<file path="config.mk">
export PLATFORM = asap7
export DESIGN_NAME = mpe_tile_sequencer_flat
export DESIGN_NICKNAME = d
export VERILOG_FILES = /design/src/rtl/mpe_tile_sequencer_if.sv /design/src/rtl/mpe_tile_sequencer.sv /design/src/flat_wrapper.sv
export SDC_FILE = /design/constraint.sdc
export NUM_CORES = 1
export LEC_CHECK = 0
export ABC_AREA = 1
export BUFFER_PORTS_ARGS = -buffer_cell BUFx2_ASAP7_75t_R
export CAP_MARGIN = 0
export CORE_ASPECT_RATIO = 2
export CORE_MARGIN = 1.5
export CORE_UTILIZATION = 57
export CORNER = BC
export CTS_CLUSTER_DIAMETER = 5
export CTS_CLUSTER_SIZE = 24
export DETAILED_ROUTE_END_ITERATION = 6
export PLACE_DENSITY = 0.82
export SLEW_MARGIN = 20
export SYNTH_ARGS = -nofsm -noshare
export SYNTH_HDL_FRONTEND = slang
export SYNTH_SLANG_ARGS = --single-unit
</file>
<file path="constraint.sdc">
# times in ps, capacitances in fF
create_clock -name clk_i -period 327 [get_ports clk_i]
set_input_delay 16.35 -clock clk_i [delete_from_list [all_inputs] [get_ports clk_i]]
set_output_delay 16.35 -clock clk_i [all_outputs]
set_load 0.5 [all_outputs]
</file>
<file path="src/rtl/mpe_tile_sequencer_if.sv">
// rtl/mpe_tile_sequencer_if.sv - config, pixel and window bundle of the MPE tile sequencer
interface mpe_tile_sequencer_if #(
    parameter int BIN_LEN       = 8,
    parameter int INPUT_HEIGHT  = 4,
    parameter int INPUT_WIDTH   = 4,
    parameter int KERNEL_HEIGHT = 2,
    parameter int KERNEL_WIDTH  = 2
);
    localparam int KHC_W = $clog2(KERNEL_HEIGHT + 1);
    localparam int KWC_W = $clog2(KERNEL_WIDTH + 1);
    localparam int WH_W  = $clog2(KERNEL_HEIGHT);
    localparam int WW_W  = $clog2(KERNEL_WIDTH);

    logic                                                 cfg_valid;
    logic                                                 cfg_ready;
    logic [KHC_W-1:0]                                     cfg_kh;
    logic [KWC_W-1:0]                                     cfg_kw;
    logic [2:0]                                           cfg_stride;
    logic                                                 px_valid;
    logic                                                 px_ready;
    logic [BIN_LEN-1:0]                                   px_data;
    logic [INPUT_HEIGHT-1:0][INPUT_WIDTH-1:0][BIN_LEN-1:0] in_vals;
    logic [WH_W-1:0]                                      weight_height;
    logic [WW_W-1:0]                                      weight_width;
    logic [2:0]                                           stride;
    logic                                                 win_valid;
    logic                                                 win_ready;
    logic                                                 win_first;
    logic                                                 win_last;
    logic                                                 done;

    modport master (
        input  cfg_valid, cfg_kh, cfg_kw, cfg_stride, px_valid, px_data, win_ready,
        output cfg_ready, px_ready, in_vals, weight_height, weight_width, stride,
               win_valid, win_first, win_last, done
    );

    modport slave (
        output cfg_valid, cfg_kh, cfg_kw, cfg_stride, px_valid, px_data, win_ready,
        input  cfg_ready, px_ready, in_vals, weight_height, weight_width, stride,
               win_valid, win_first, win_last, done
    );
endinterface

</file>
<file path="src/rtl/mpe_tile_sequencer.sv">
// rtl/mpe_tile_sequencer.sv - loads one activation tile, then sweeps every kernel offset over it
module mpe_tile_sequencer #(
    parameter int BIN_LEN       = 8,
    parameter int INPUT_HEIGHT  = 4,
    parameter int INPUT_WIDTH   = 4,
    parameter int KERNEL_HEIGHT = 2,
    parameter int KERNEL_WIDTH  = 2
) (
    input logic                  clk_i,
    input logic                  rst_i,
    mpe_tile_sequencer_if.master bus_if
);
    localparam int KHC_W = $clog2(KERNEL_HEIGHT + 1);
    localparam int KWC_W = $clog2(KERNEL_WIDTH + 1);
    localparam int WH_W  = $clog2(KERNEL_HEIGHT);
    localparam int WW_W  = $clog2(KERNEL_WIDTH);
    localparam int ROW_W = (INPUT_HEIGHT > 1) ? $clog2(INPUT_HEIGHT) : 1;
    localparam int COL_W = (INPUT_WIDTH > 1) ? $clog2(INPUT_WIDTH) : 1;

    typedef enum logic [1:0] {IDLE, LOAD, SWEEP} state_t;

    state_t                                                state_q;
    logic [INPUT_HEIGHT-1:0][INPUT_WIDTH-1:0][BIN_LEN-1:0] buf_q;
    logic [ROW_W-1:0]                                      row_q;
    logic [COL_W-1:0]                                      col_q;
    logic [KHC_W-1:0]                                      kh_q, kh_d;
    logic [KWC_W-1:0]                                      kw_q, kw_d;
    logic [2:0]                                            stride_q, stride_d;
    logic [WH_W-1:0]                                       wh_q;
    logic [WW_W-1:0]                                       ww_q;
    logic                                                  done_q;
    logic                                                  wh_end, ww_end;

    // Out-of-range kernel sizes and a zero stride are folded into the nearest legal value.
    always_comb begin
        kh_d = bus_if.cfg_kh;
        if (bus_if.cfg_kh == '0)
            kh_d = KHC_W'(1);
        else if (bus_if.cfg_kh > KHC_W'(KERNEL_HEIGHT))
            kh_d = KHC_W'(KERNEL_HEIGHT);
        kw_d = bus_if.cfg_kw;
        if (bus_if.cfg_kw == '0)
            kw_d = KWC_W'(1);
        else if (bus_if.cfg_kw > KWC_W'(KERNEL_WIDTH))
            kw_d = KWC_W'(KERNEL_WIDTH);
        stride_d = (bus_if.cfg_stride == 3'd0) ? 3'd1 : bus_if.cfg_stride;
    end

    assign wh_end = (KHC_W'(wh_q) == kh_q - KHC_W'(1));
    assign ww_end = (KWC_W'(ww_q) == kw_q - KWC_W'(1));

    always_ff @(posedge clk_i or posedge rst_i) begin
        if (rst_i) begin
            state_q  <= IDLE;
            buf_q    <= '0;
            row_q    <= '0;
            col_q    <= '0;
            kh_q     <= '0;
            kw_q     <= '0;
            stride_q <= '0;
            wh_q     <= '0;
            ww_q     <= '0;
            done_q   <= 1'b0;
        end else begin
            done_q <= 1'b0;
            case (state_q)
                IDLE: begin
                    if (bus_if.cfg_valid) begin
                        kh_q     <= kh_d;
                        kw_q     <= kw_d;
                        stride_q <= stride_d;
                        row_q    <= '0;
                        col_q    <= '0;
                        state_q  <= LOAD;
                    end
                end
                LOAD: begin
                    if (bus_if.px_valid) begin
                        buf_q[row_q][col_q] <= bus_if.px_data;
                        if (col_q == COL_W'(INPUT_WIDTH - 1)) begin
                            col_q <= '0;
                            if (row_q == ROW_W'(INPUT_HEIGHT - 1)) begin
                                row_q   <= '0;
                                wh_q    <= '0;
                                ww_q    <= '0;
                                state_q <= SWEEP;
                            end else begin
                                row_q <= row_q + ROW_W'(1);
                            end
                        end else begin
                            col_q <= col_q + COL_W'(1);
                        end
                    end
                end
                SWEEP: begin
                    if (bus_if.win_ready) begin
                        if (ww_end) begin
                            ww_q <= '0;
                            if (wh_end) begin
                                wh_q    <= '0;
                                done_q  <= 1'b1;
                                state_q <= IDLE;
                            end else begin
                                wh_q <= wh_q + WH_W'(1);
                            end
                        end else begin
                            ww_q <= ww_q + WW_W'(1);
                        end
                    end
                end
                default: state_q <= IDLE;
            endcase
        end
    end

    assign bus_if.cfg_ready     = (state_q == IDLE);
    assign bus_if.px_ready      = (state_q == LOAD);
    assign bus_if.win_valid     = (state_q == SWEEP);
    assign bus_if.win_first     = bus_if.win_valid && (wh_q == '0) && (ww_q == '0);
    assign bus_if.win_last      = bus_if.win_valid && wh_end && ww_end;
    assign bus_if.in_vals       = buf_q;
    assign bus_if.weight_height = wh_q;
    assign bus_if.weight_width  = ww_q;
    assign bus_if.stride        = stride_q;
    assign bus_if.done          = done_q;
endmodule

</file>
<file path="src/flat_wrapper.sv">
// flat-port wrapper written by rule: the top's interface ports become plain ports
module mpe_tile_sequencer_flat 
#(
    parameter int BIN_LEN       = 8,
    parameter int INPUT_HEIGHT  = 4,
    parameter int INPUT_WIDTH   = 4,
    parameter int KERNEL_HEIGHT = 2,
    parameter int KERNEL_WIDTH  = 2
)
  (clk_i, rst_i, bus_if_cfg_valid, bus_if_cfg_kh, bus_if_cfg_kw, bus_if_cfg_stride, bus_if_px_valid, bus_if_px_data, bus_if_win_ready, bus_if_cfg_ready, bus_if_px_ready, bus_if_in_vals, bus_if_weight_height, bus_if_weight_width, bus_if_stride, bus_if_win_valid, bus_if_win_first, bus_if_win_last, bus_if_done);
  mpe_tile_sequencer_if #(.BIN_LEN(BIN_LEN), .INPUT_HEIGHT(INPUT_HEIGHT), .INPUT_WIDTH(INPUT_WIDTH), .KERNEL_HEIGHT(KERNEL_HEIGHT), .KERNEL_WIDTH(KERNEL_WIDTH)) bus_if_i ();
  input logic clk_i;
  input logic rst_i;
  input wire logic [$bits(bus_if_i.cfg_valid)-1:0] bus_if_cfg_valid;
  input wire logic [$bits(bus_if_i.cfg_kh)-1:0] bus_if_cfg_kh;
  input wire logic [$bits(bus_if_i.cfg_kw)-1:0] bus_if_cfg_kw;
  input wire logic [$bits(bus_if_i.cfg_stride)-1:0] bus_if_cfg_stride;
  input wire logic [$bits(bus_if_i.px_valid)-1:0] bus_if_px_valid;
  input wire logic [$bits(bus_if_i.px_data)-1:0] bus_if_px_data;
  input wire logic [$bits(bus_if_i.win_ready)-1:0] bus_if_win_ready;
  output wire logic [$bits(bus_if_i.cfg_ready)-1:0] bus_if_cfg_ready;
  output wire logic [$bits(bus_if_i.px_ready)-1:0] bus_if_px_ready;
  output wire logic [$bits(bus_if_i.in_vals)-1:0] bus_if_in_vals;
  output wire logic [$bits(bus_if_i.weight_height)-1:0] bus_if_weight_height;
  output wire logic [$bits(bus_if_i.weight_width)-1:0] bus_if_weight_width;
  output wire logic [$bits(bus_if_i.stride)-1:0] bus_if_stride;
  output wire logic [$bits(bus_if_i.win_valid)-1:0] bus_if_win_valid;
  output wire logic [$bits(bus_if_i.win_first)-1:0] bus_if_win_first;
  output wire logic [$bits(bus_if_i.win_last)-1:0] bus_if_win_last;
  output wire logic [$bits(bus_if_i.done)-1:0] bus_if_done;
  assign bus_if_i.cfg_valid = bus_if_cfg_valid;
  assign bus_if_i.cfg_kh = bus_if_cfg_kh;
  assign bus_if_i.cfg_kw = bus_if_cfg_kw;
  assign bus_if_i.cfg_stride = bus_if_cfg_stride;
  assign bus_if_i.px_valid = bus_if_px_valid;
  assign bus_if_i.px_data = bus_if_px_data;
  assign bus_if_i.win_ready = bus_if_win_ready;
  assign bus_if_cfg_ready = bus_if_i.cfg_ready;
  assign bus_if_px_ready = bus_if_i.px_ready;
  assign bus_if_in_vals = bus_if_i.in_vals;
  assign bus_if_weight_height = bus_if_i.weight_height;
  assign bus_if_weight_width = bus_if_i.weight_width;
  assign bus_if_stride = bus_if_i.stride;
  assign bus_if_win_valid = bus_if_i.win_valid;
  assign bus_if_win_first = bus_if_i.win_first;
  assign bus_if_win_last = bus_if_i.win_last;
  assign bus_if_done = bus_if_i.done;
  mpe_tile_sequencer #(.BIN_LEN(BIN_LEN), .INPUT_HEIGHT(INPUT_HEIGHT), .INPUT_WIDTH(INPUT_WIDTH), .KERNEL_HEIGHT(KERNEL_HEIGHT), .KERNEL_WIDTH(KERNEL_WIDTH)) u_core (.clk_i(clk_i), .rst_i(rst_i), .bus_if(bus_if_i));
endmodule
</file>
# After elaboration in Yosys (flattened, before gate mapping)
# Index checks and enable logic that the tools add are counted.
[totals]
in_bits = 20
wordCells = 111
out_inout_bits = 139
ff_bits = 144
[op_classes]
add_sub_neg = 6
eq_ne = 13
n_reduce_logical = 19
n_lt_le_gt_ge = 6
bitwise_logic = 2
mux = 40
[ops]
columns = ["operator", "count"]
rows = [
  ["$bwmux W128", 1],
  ["$demux W32 S2", 1],
  ["$mux W2", 17],
  ["$mux W32", 1],
  ["$demux W8 S2", 1],
  ["$mux W1", 12],
  ["$ne A2 B2 Y1 const B", 5],
  ["$mux W8", 1],
  ["$pmux W2 S2", 2],
  ["$reduce_and A7 Y1", 1],
  ["$eq A2 B2 Y1 const B", 3],
  ["$logic_and A1 B1 Y1", 6],
  ["$logic_not A2 Y1", 3],
  ["$lt A2 B3 Y1 const B", 2],
  ["$pmux W2 S3", 1],
  ["$reduce_and A6 Y1", 1],
  ["$reduce_and A5 Y1", 1],
  ["$add A2 B1 Y2 const B", 2],
  ["$eq A1 B2 Y1", 2],
  ["$ge A2 B1 Y1 const B", 2],
  ["$gt A2 B2 Y1 const B", 2],
  ["$ne A2 B1 Y1 const B", 2],
  ["$pmux W1 S2", 2],
  ["$reduce_and A2 Y1", 2],
  ["other kinds (9)", 13],
]

# Depth between registers and ports, before layout
# Gate-level depths: netlist of run 1.
[depth]
ltp_word = 7
depth_mapped = 10
ltp_nobuf = 7

# Worst setup path after synthesis of run 1
# No wires, ideal clock.
[synth_timing]
path_type = "flip-flop to flip-flop"
startpoint = "register u_core.state_q[1]"
endpoint = "register u_core.buf_q, in the netlist u_core.bus_if.in_vals[120]"
period_less_slack_ps = 202.0
setup_ps = 15.3
path_buffers = 3
arrival_ps = 186.7
stages_incl_launch_ff = 11
t_required_ps = 311.7
setup_slack_ps = 125.0
cell_sequence = "DFFASRHQNx1 -> BUFx6f -> INVx3 -> NOR2x2 -> NAND2x2 -> BUFx6f -> NOR2x2 -> NAND2x2 -> BUFx6f -> NAND2x2 -> OAI21x1"
[synth_via]
elab_chain_len = 2
[synth_rtl]
columns = ["element", "line", "source"]
rows = [
  ["start, declared", "mpe_tile_sequencer.sv:22", "state_t state_q;"],
  ["start signal, assigned", "mpe_tile_sequencer.sv:54", "state_q <= IDLE;"],
  ["start signal, assigned", "mpe_tile_sequencer.sv:74", "state_q <= LOAD;"],
  ["start signal, assigned", "mpe_tile_sequencer.sv:86", "state_q <= SWEEP;"],
  ["$eq A2 B1 Y1", "--", ""],
  ["named net bus_if_px_ready", "flat_wrapper.sv:22", "output wire logic [$bits(bus_if_i.px_ready)-1:0] bus_if_px_ready;"],
  ["$reduce_and A2 Y1 (no source line)", "--", ""],
  ["end signal, assigned by index", "mpe_tile_sequencer.sv:79", "buf_q[row_q][col_q] <= bus_if.px_data;"],
  ["end, declared", "mpe_tile_sequencer.sv:23", "logic [INPUT_HEIGHT-1:0][INPUT_WIDTH-1:0][BIN_LEN-1:0] buf_q;"],
]
# The timed path passes the listed nets, and every way through them passes these cells.
# A chain may end at the register's enable or synchronous reset.

# Worst setup path after layout of run 1
[layout_timing]
startpoint = "register u_core.state_q[1]"
endpoint = "register u_core.buf_q, in the netlist u_core.bus_if.in_vals[34]"
[layout_via]
elab_chain_len = 2
[layout_rtl]
columns = ["element", "line", "source"]
rows = [
  ["$eq A2 B1 Y1", "mpe_tile_sequencer.sv:66", "case (state_q)"],
  ["$reduce_and A2 Y1 (no source line)", "--", ""],
]
# No other way between the ends.

==> reports/qor.csv, run 1 <==
stage,metric,value,unit
setup_path,cp-end-kind,flop,
finish,nNetsFinal,1143,
detailed_routing,first_iter_violations,102,
setup_path,rr_worst_depth,7,
power_and_ir_drop,p_switching,1.385,mW
synthesis,netlist.top_cell.by_area,DFFASRHQNx1,
power_and_ir_drop,pwr-share-comb,46.7,%
power_and_ir_drop,internal_power,2.123,mW
power_and_ir_drop,leakage,65.42,nW
global_routing,grt_pass1_wl,4088,um
sta,setup_tns,0,ps
global_routing,grt_overflow,0,
synthesis,avgSynthCellArea,0.1398,sq um
synthesis,yosys.area.top_type_share,48.58,%
placed_design,gp_congestion,0.5398,
global_routing,grt_max_degree,86,
sta,worst_pin_slew,225.4,ps
setup_path,worst_ep_required_time,374,ps
setup_path,r2r_setup_slack,72,ps
sta,rsz0062_at_grt,false,
detailed_routing,viasPerCell,6.345,
setup_path,r2r-start,u_core.state_q[1],
power_and_ir_drop,p_seq_share,33.2,%
placed_design,dp_slack,79.73,ps
job,cap_violations,0,
cts,clk_pin_slew,12,ps
synthesis,ys_warn_count,1,
global_routing,grt_pass1_vias,7480,
detailed_routing,drc,0,
global_routing,gr-usage-m2,21.39,%
sta,min_period,254.8,ps
synthesis,ys_seq_area_share,48.58,%
setup_path,start_kind,flop,
synthesis,synthTopCellsByArea,"DFFASRHQNx1 (49%), OAI21x1 (11%), NAND2x1 (8.4%)",
detailed_routing,dr.pass1.iters,3,
detailed_routing,m2_length,798,um
die,io_pins,159,
sta,max_clock_freq,3925,MHz
power_and_ir_drop,netSwitchingFraction,39.47,%
detailed_routing,wl_per_cell,2.048,um
sta,worst_clock_skew,3.489,ps
finish,nFillCells,983,
power_and_ir_drop,power_per_cell_area,25100,nW/um^2
synthesis,syn_area,112.4,sq um
die,die_y,22.86,um
sta,finalSetupViolations,0,
setup_path,timing.rr.end,u_core.bus_if.in_vals[34],
die,start_util,57.69,%
global_routing,grtUsagem3,25.09,%
global_routing,m4_usage,3.855,%
cts,clock_path_buffers,2,
hold_path,hold_path.class,input pin to asynchronous set/reset pin,
synthesis,synth.distinct_cells,21,
die,rows,73,
setup_path,cp.arrival,302,ps
placed_design,post-dp-hpwl,1827,um
global_routing,grt_use_total,11.02,%
synthesis,ys_ff_latch,144,
cts,cts_tree,built,
cts,cts_made_buffers,17,
finish,drive_gt1_share,26.94,%
cts,cts_sinks,144,
cts,root_buffer,BUFx4,
cts,cts_setup_buffers,0,
detailed_routing,wirelength,2625,um
finish,area_delta_synth_final,24.37,%
setup_path,cp_max_fo,18,
detailed_routing,wl_m3,1491,um
power_and_ir_drop,vdd_drop_max,11130,uV
global_routing,busiest_layer,M3,
detailed_routing,wl_m4,255,um
sta,fin_ws,72.24,ps
sta,hold_viol_final,0,
cts,insertion_delay,63,ps
die,core-area,194.8,sq um
outcome,outcome,"finished, final reports clean",
sta,fin_crit_sh,77.91,%
die,dieArea,295.5,sq um
power_and_ir_drop,pwr-share-clk,20.1,%
synthesis,syn_inst,804,
cts,cts_max_level,4,
detailed_routing,vias,8134,
setup_path,criticalPathCategory,flop to flop,
sta,relSlewSlack,29.57,%
placed_design,port_buffers,156,
finish,diodes,0,
sta,drv_slew,0,
die,dieWidth,12.93,um
detailed_routing,postRouteAntennaNets,0,
sequential cells by signal (all words and copies together) (netlist names):
signal	cells
u_core.kw_q	2
u_core.bus_if.weight_height	1
u_core.state_q	2
u_core.kh_q	2
u_core.bus_if.in_vals	128
u_core.row_q	2
u_core.bus_if.stride	3
u_core.col_q	2
u_core.bus_if.weight_width	1
u_core.bus_if.done	1
stage by stage:
stage	power [mW]	hold WS (ps)	std cells	utilization [%]	instance area (sq um)
finish	3.508	4.217	1282	71.75	139.7
global route	3.632	2.083	1282	71.75	139.7
CTS	3.519	1.227	1281	71.71	139.7
detailed placement	2.795	25.76	1203	67.14	130.8
global placement	2.771	26.27	1203	67.14	130.8
floorplan	2.373	15.68	947	-	118.6
cells in the mapped netlist (all sizes together):
library cell / n
OR2: 2
NAND2: 118
NOR2: 45
OAI21: 104
AND3: 39
AND4: 1
AOI21: 6
INV: 166
AO21: 8
OR4: 33
AND2: 2
DFFASRHQN: 144
NAND3: 36
BUF: 64
TIEHI: 1
OA21: 35
cell type report:
type,count,area [sq um],share of cell area (%)
Sequential cell,144,54.59,39.06
Multi-Input combinational cell,429,45.07,32.25
Timing Repair Buffer,221,16.66,11.92
Inverter,166,7.319,5.237
Tie cell,144,6.299,4.507
Clock buffer,26,5.074,3.631
Tap cell,146,4.257,3.046
Clock inverter,6,0.4811,0.3443
worst max path at each step:
stage,depth (start not counted),start,to
2_1_floorplan,1,rst_i,u_core.bus_if.done
3_3_place_gp,7,u_core.state_q[1],u_core.bus_if.in_vals[34]
3_5_place_dp,7,u_core.state_q[1],u_core.bus_if.in_vals[34]
4_1_cts,7,u_core.state_q[1],u_core.bus_if.in_vals[42]
5_1_grt,7,u_core.state_q[1],u_core.bus_if.in_vals[42]
6_report,7,u_core.state_q[1],u_core.bus_if.in_vals[34]
power groups by stage:
stage	clock network (mW)	logic, mW	registers, mW
5_1_grt	0.730	1.73	1.18
6_report	0.705	1.64	1.16
4_1_cts	0.709	1.65	1.16
3_3_place_gp	0	1.60	1.17
3_5_place_dp	0	1.62	1.18
2_1_floorplan	0	1.21	1.16
cell usage in the layout (no fill, tap or decap), types with 2 or more instances in the layout:
| cell | count |
|---|---|
| AND2x2 | 2 |
| AND3x1 | 39 |
| AO21x1 | 8 |
| AOI21x1 | 6 |
| BUFx10 | 16 |
| BUFx12 | 4 |
| BUFx2 | 204 |
| BUFx3 | 13 |
| BUFx6f | 5 |
| BUFx8 | 4 |
| DFFASRHQNx1 | 144 |
| INVx1 | 164 |
| INVx3 | 6 |
| NAND2x1 | 108 |
| NAND2x2 | 10 |
| NAND3x1 | 36 |
| NOR2x1 | 43 |
| NOR2x2 | 2 |
| OA21x2 | 35 |
| OAI21x1 | 104 |
| OR2x2 | 2 |
| OR4x1 | 33 |
| TIEHIx1 | 144 |
cells by family after synthesis:
kind of cell	share of synthesized area, %
AND/OR/NAND/NOR	24.89
other	0.03893
AO/OA/AOI/OAI	15.22
flip-flops	48.58
buffers and inverters	11.28
critical path, cell delays in order (launching register included):
cell	delay, ps
DFFASRHQNx1	58
INVx3	11
NOR2x2	19
NAND2x2	37
OR2x2	49
BUFx6f	28
OAI21x1	11
NAND2x1	12
routing by layer:
| layer | part of all wire [%] | vias to the layer above |
|---|---|---|
| M7 | 0 | - |
| M6 | 0 | 0 |
| M5 | 3.0 | 0 |
| M4 | 9.7 | 95 |
| M3 | 57 | 552 |
| M2 | 30 | 4505 |
| M1 | - | 2982 |
timing repair:
item,4_1_cts,5_1_grt
gates resized for setup,0,0
hold buffers,46,1
endpoints found under the hold margin,62,3
setup endpoints to repair,0,0
Note: power is estimated with default switching activity, not from simulation.
==> run 2, diff against run 1 <==
- ABC_AREA: 1 -> 0
- CORE_UTILIZATION: 57 -> 50
- PLACE_DENSITY: 0.82 -> 0.78
- clock period: 327 -> 230 ps (I/O delays scaled with it)
==> run 2 against run 1 <==
Net effect:
- core utilization fell by 6.2 points
- final cell count fell by 6.7%
- final area fell by 8.7%
- routed wire length fell by 14%
- global-route usage fell by 1.7 points
- worst hold slack improved by 0.39 ps
- first-iteration DRC count rose by 43%
- clock power rose by 29%
- count of clock-buffer cells in the layout fell by 2
- power rose by 39%
- non-clock buffer count rose by 24
- combinational power rose by 23%
- largest power group unchanged
==> reports/qor.csv, run 2 <==
stage,metric,value,unit,change
sta,hold_viol_final,0,,unchanged
setup_path,cp-end-kind,output port,,
synthesis,syn_inst,673,,-16%
detailed_routing,postRouteAntennaNets,0,,unchanged
setup_path,cpMaxStageDelayCell,DFFASRHQNx1,,
cts,insertion_delay,61,ps,about the same
cts,root_buffer,BUFx4,,
cts,cts_made_buffers,17,,unchanged
synthesis,ys_seq_area_share,55.30,%,+6.7 points
cts,postCtsResizedCells,0,,unchanged
finish,largest_reg_flops,128,,unchanged
job,cap_violations,0,,unchanged
power_and_ir_drop,vdd_drop_max,13730,uV,+23%
cts,cts_max_level,4,,unchanged
sta,min_period,218.7,ps,
setup_path,start_kind,flop,,
sta,rsz0062_at_grt,false,,
die,io_pins,159,,unchanged
finish,drive_gt1_share,41.81,%,+15 points
global_routing,grt_use_total,9.361,%,-1.7 points
die,dieArea,295.8,sq um,+0.12%
sta,finalSetupViolations,0,,unchanged
synthesis,synth.most_common_cell,INVx1,,
synthesis,avgSynthCellArea,0.1467,sq um,+4.9%
finish,nFillCells,1039,,+5.7%
power_and_ir_drop,leakage,65.97,nW,+0.84%
cts,clock_path_buffers,2,,unchanged
detailed_routing,wl_per_cell,1.878,um,-8.3%
cts,clk_pin_slew,11,ps,about the same
synthesis,synthArstFlopShare,100.0,%,unchanged
synthesis,synth.distinct_cells,32,,+52%
synthesis,synthFlopType,DFFASRHQNx1,,
outcome,outcome,"finished, final reports clean",,
finish,diodes,0,,unchanged
synthesis,ys_ff_latch,144,,unchanged
sta,setup_tns,0,ps,unchanged
placed_design,gp_congestion,0.5330,,-1.3%
finish,layout_commonest_cell,BUFx2,,
finish,nNetsFinal,1057,,-7.5%
sta,worst_clock_skew,3.041,ps,-0.4478 ps
setup_path,cp_max_fo,4,,-14
sta,whs,4.606,ps,+0.3890 ps
cts,cts_tree,built,,
setup_path,path_buf_inv,2,,unchanged
global_routing,grt_pass1_vias,6460,,-14%
synthesis,ys_warn_count,1,,unchanged
finish,area_delta_synth_final,29.30,%,
synthesis,syn_area,98.71,sq um,-12%
setup_path,worstPathCellList,"INVx1, OR3x1, AO22x1, NOR2x1, BUFx2",,
placed_design,port_buffers,156,,unchanged
sta,fin_crit_sh,95.10,%,
die,rows,73,,unchanged
synthesis,synth_commonest_cells,"INVx1 (150), DFFASRHQNx1 (144), OA21x2 (135)",,
synthesis,netlist.top_cell.by_area,DFFASRHQNx1,,
cts,cts_sinks,144,,unchanged
hold_path,hold_path.class,input pin to flop,,
setup_path,max_stage_delay,50,ps,-8 ps
detailed_routing,wirelength,2246,um,-14%
die,dieWidth,12.94,um,about the same
finish,postLayoutCoreUtil,65.53,%,-6.2 points
setup_path,worst_ep_required_time,219,ps,-156 ps
sta,relSlewSlack,72.90,%,+43 points
die,die_y,22.87,um,about the same
sta,max_clock_freq,4572,MHz,
setup_path,criticalPathCategory,flop to output port,,
power_and_ir_drop,power_per_cell_area,38250,nW/um^2,+52%
detailed_routing,viasPerCell,5.931,,-6.5%
synthesis,yosys.area.top_type_share,55.30,%,+6.7 points
setup_path,cpLargestDelayFamily,flip-flops,,
sta,worst_pin_slew,86.71,ps,-138.7 ps
detailed_routing,dr.pass1.iters,4,,+1
detailed_routing,first_iter_violations,146,,+43%
synthesis,synthTopCellsByArea,"DFFASRHQNx1 (55%), OA21x2 (14%), NAND2x1 (10%)",,
detailed_routing,vias,7093,,-13%
setup_path,cp.arrival,207,ps,-95 ps
finish,final_cell_mix,"BUFx2 (224), INVx1 (149), DFFASRHQNx1 (144), TIEHIx1 (144), OA21x2 (135)",,
global_routing,grt_pass1_wl,3468,um,-15%
global_routing,grt_max_degree,27,,-69%
die,start_util,50.68,%,-7.0 points
sta,drv_slew,0,,unchanged
global_routing,grt_overflow,0,,unchanged
placed_design,post-dp-hpwl,1556,um,-15%
detailed_routing,drc,0,,unchanged
die,core-area,194.8,sq um,unchanged
[run 2: cell count changes after synthesis, sizes merged, moves of 4 or more]
| cell | change |
|---|---|
| NOR2 | -40 |
| OA211 | +4 |
| OR2 | +12 |
| BUF | -21 |
| OAI21 | -102 |
| NAND2 | -4 |
| OR4 | -25 |
| AOI21 | -5 |
| NAND3 | -35 |
| OA21 | +100 |
| INV | -15 |
| AND3 | -35 |
| OR5 | +8 |
| OR3 | +25 |
[run 2: cell type report]
cell class	count	area [sq um]	area share, %
Sequential cell	144	54.59	42.77
Multi-Input combinational cell	334	32.64	25.58
Timing Repair Buffer	245	18.21	14.27
Inverter	151	6.648	5.209
Tie cell	144	6.299	4.935
Clock buffer	24	4.345	3.404
Tap cell	146	4.257	3.336
Clock inverter	8	0.6415	0.5026
[run 2: cells by family after synthesis]
group	count (synthesis)	synth area share, %
buffers and inverters	194	11.58
AND/OR/NAND/NOR	182	17.03
AO/OA/AOI/OAI	152	16.04
flip-flops	144	55.30
other	1	0.04431
[run 2: final timing paths]
check,start,end,slack (ps),cells past startpoint
worst min-delay path,bus_if_px_data[7],u_core.bus_if.in_vals[63],5,5
worst min register to register,u_core.bus_if.in_vals[20],u_core.bus_if.in_vals[20],48,2
max in group asynchronous,rst_i,u_core.bus_if.in_vals[11],181,6
worst max-delay path,u_core.bus_if.weight_width,bus_if_win_last,11,5
worst max register to register,u_core.col_q[0],u_core.bus_if.weight_height,25,5
min in group asynchronous,rst_i,u_core.bus_if.in_vals[52],14,6
[run 2: what timing repair did]
action | 4_1_cts | 5_1_grt
endpoints found under the hold margin | 170 | 1
hold buffers | 64 | 1
setup buffers | 1 | 0
endpoints found under the setup margin | 1 | 0
[run 2: report_power, final]
part	switching, mW	internal (mW)	leakage [nW]
combinational	0.833	1.18	43.7
sequential	0.317	1.65	17.8
clock	0.375	0.533	4.48
total	1.53	3.36	66.0
[run 2: routing by layer]
metal | wire, um | track usage [%] | up-vias
M7 | 0 | 0 | -
M6 | 0 | 0 | 0
M5 | 89 | 3.258 | 0
M4 | 204 | 3.136 | 103
M3 | 1192 | 20.01 | 463
M2 | 759 | 19.24 | 3876
M1 | - | - | 2651
[run 2: metrics by stage]
| step | worst slack, ps | std cells | cell area, sq um | total power, mW |
|---|---|---|---|---|
| global route | 2.445 | 1196 | 127.6 | 5.059 |
| global placement | 31.99 | 1098 | 117.8 | 3.923 |
| CTS | 9.755 | 1195 | 127.6 | 4.908 |
| finish | 11.27 | 1196 | 127.6 | 4.881 |
| floorplan | 43.07 | 816 | 105.0 | 3.353 |
| detailed placement | 29.87 | 1098 | 117.8 | 3.944 |
[run 2: worst min-delay path, delay by kind of cell]
kind            cells  cell delay [ps]
buf+inv             3               39
simple gates        1               17
compound gates      1               11
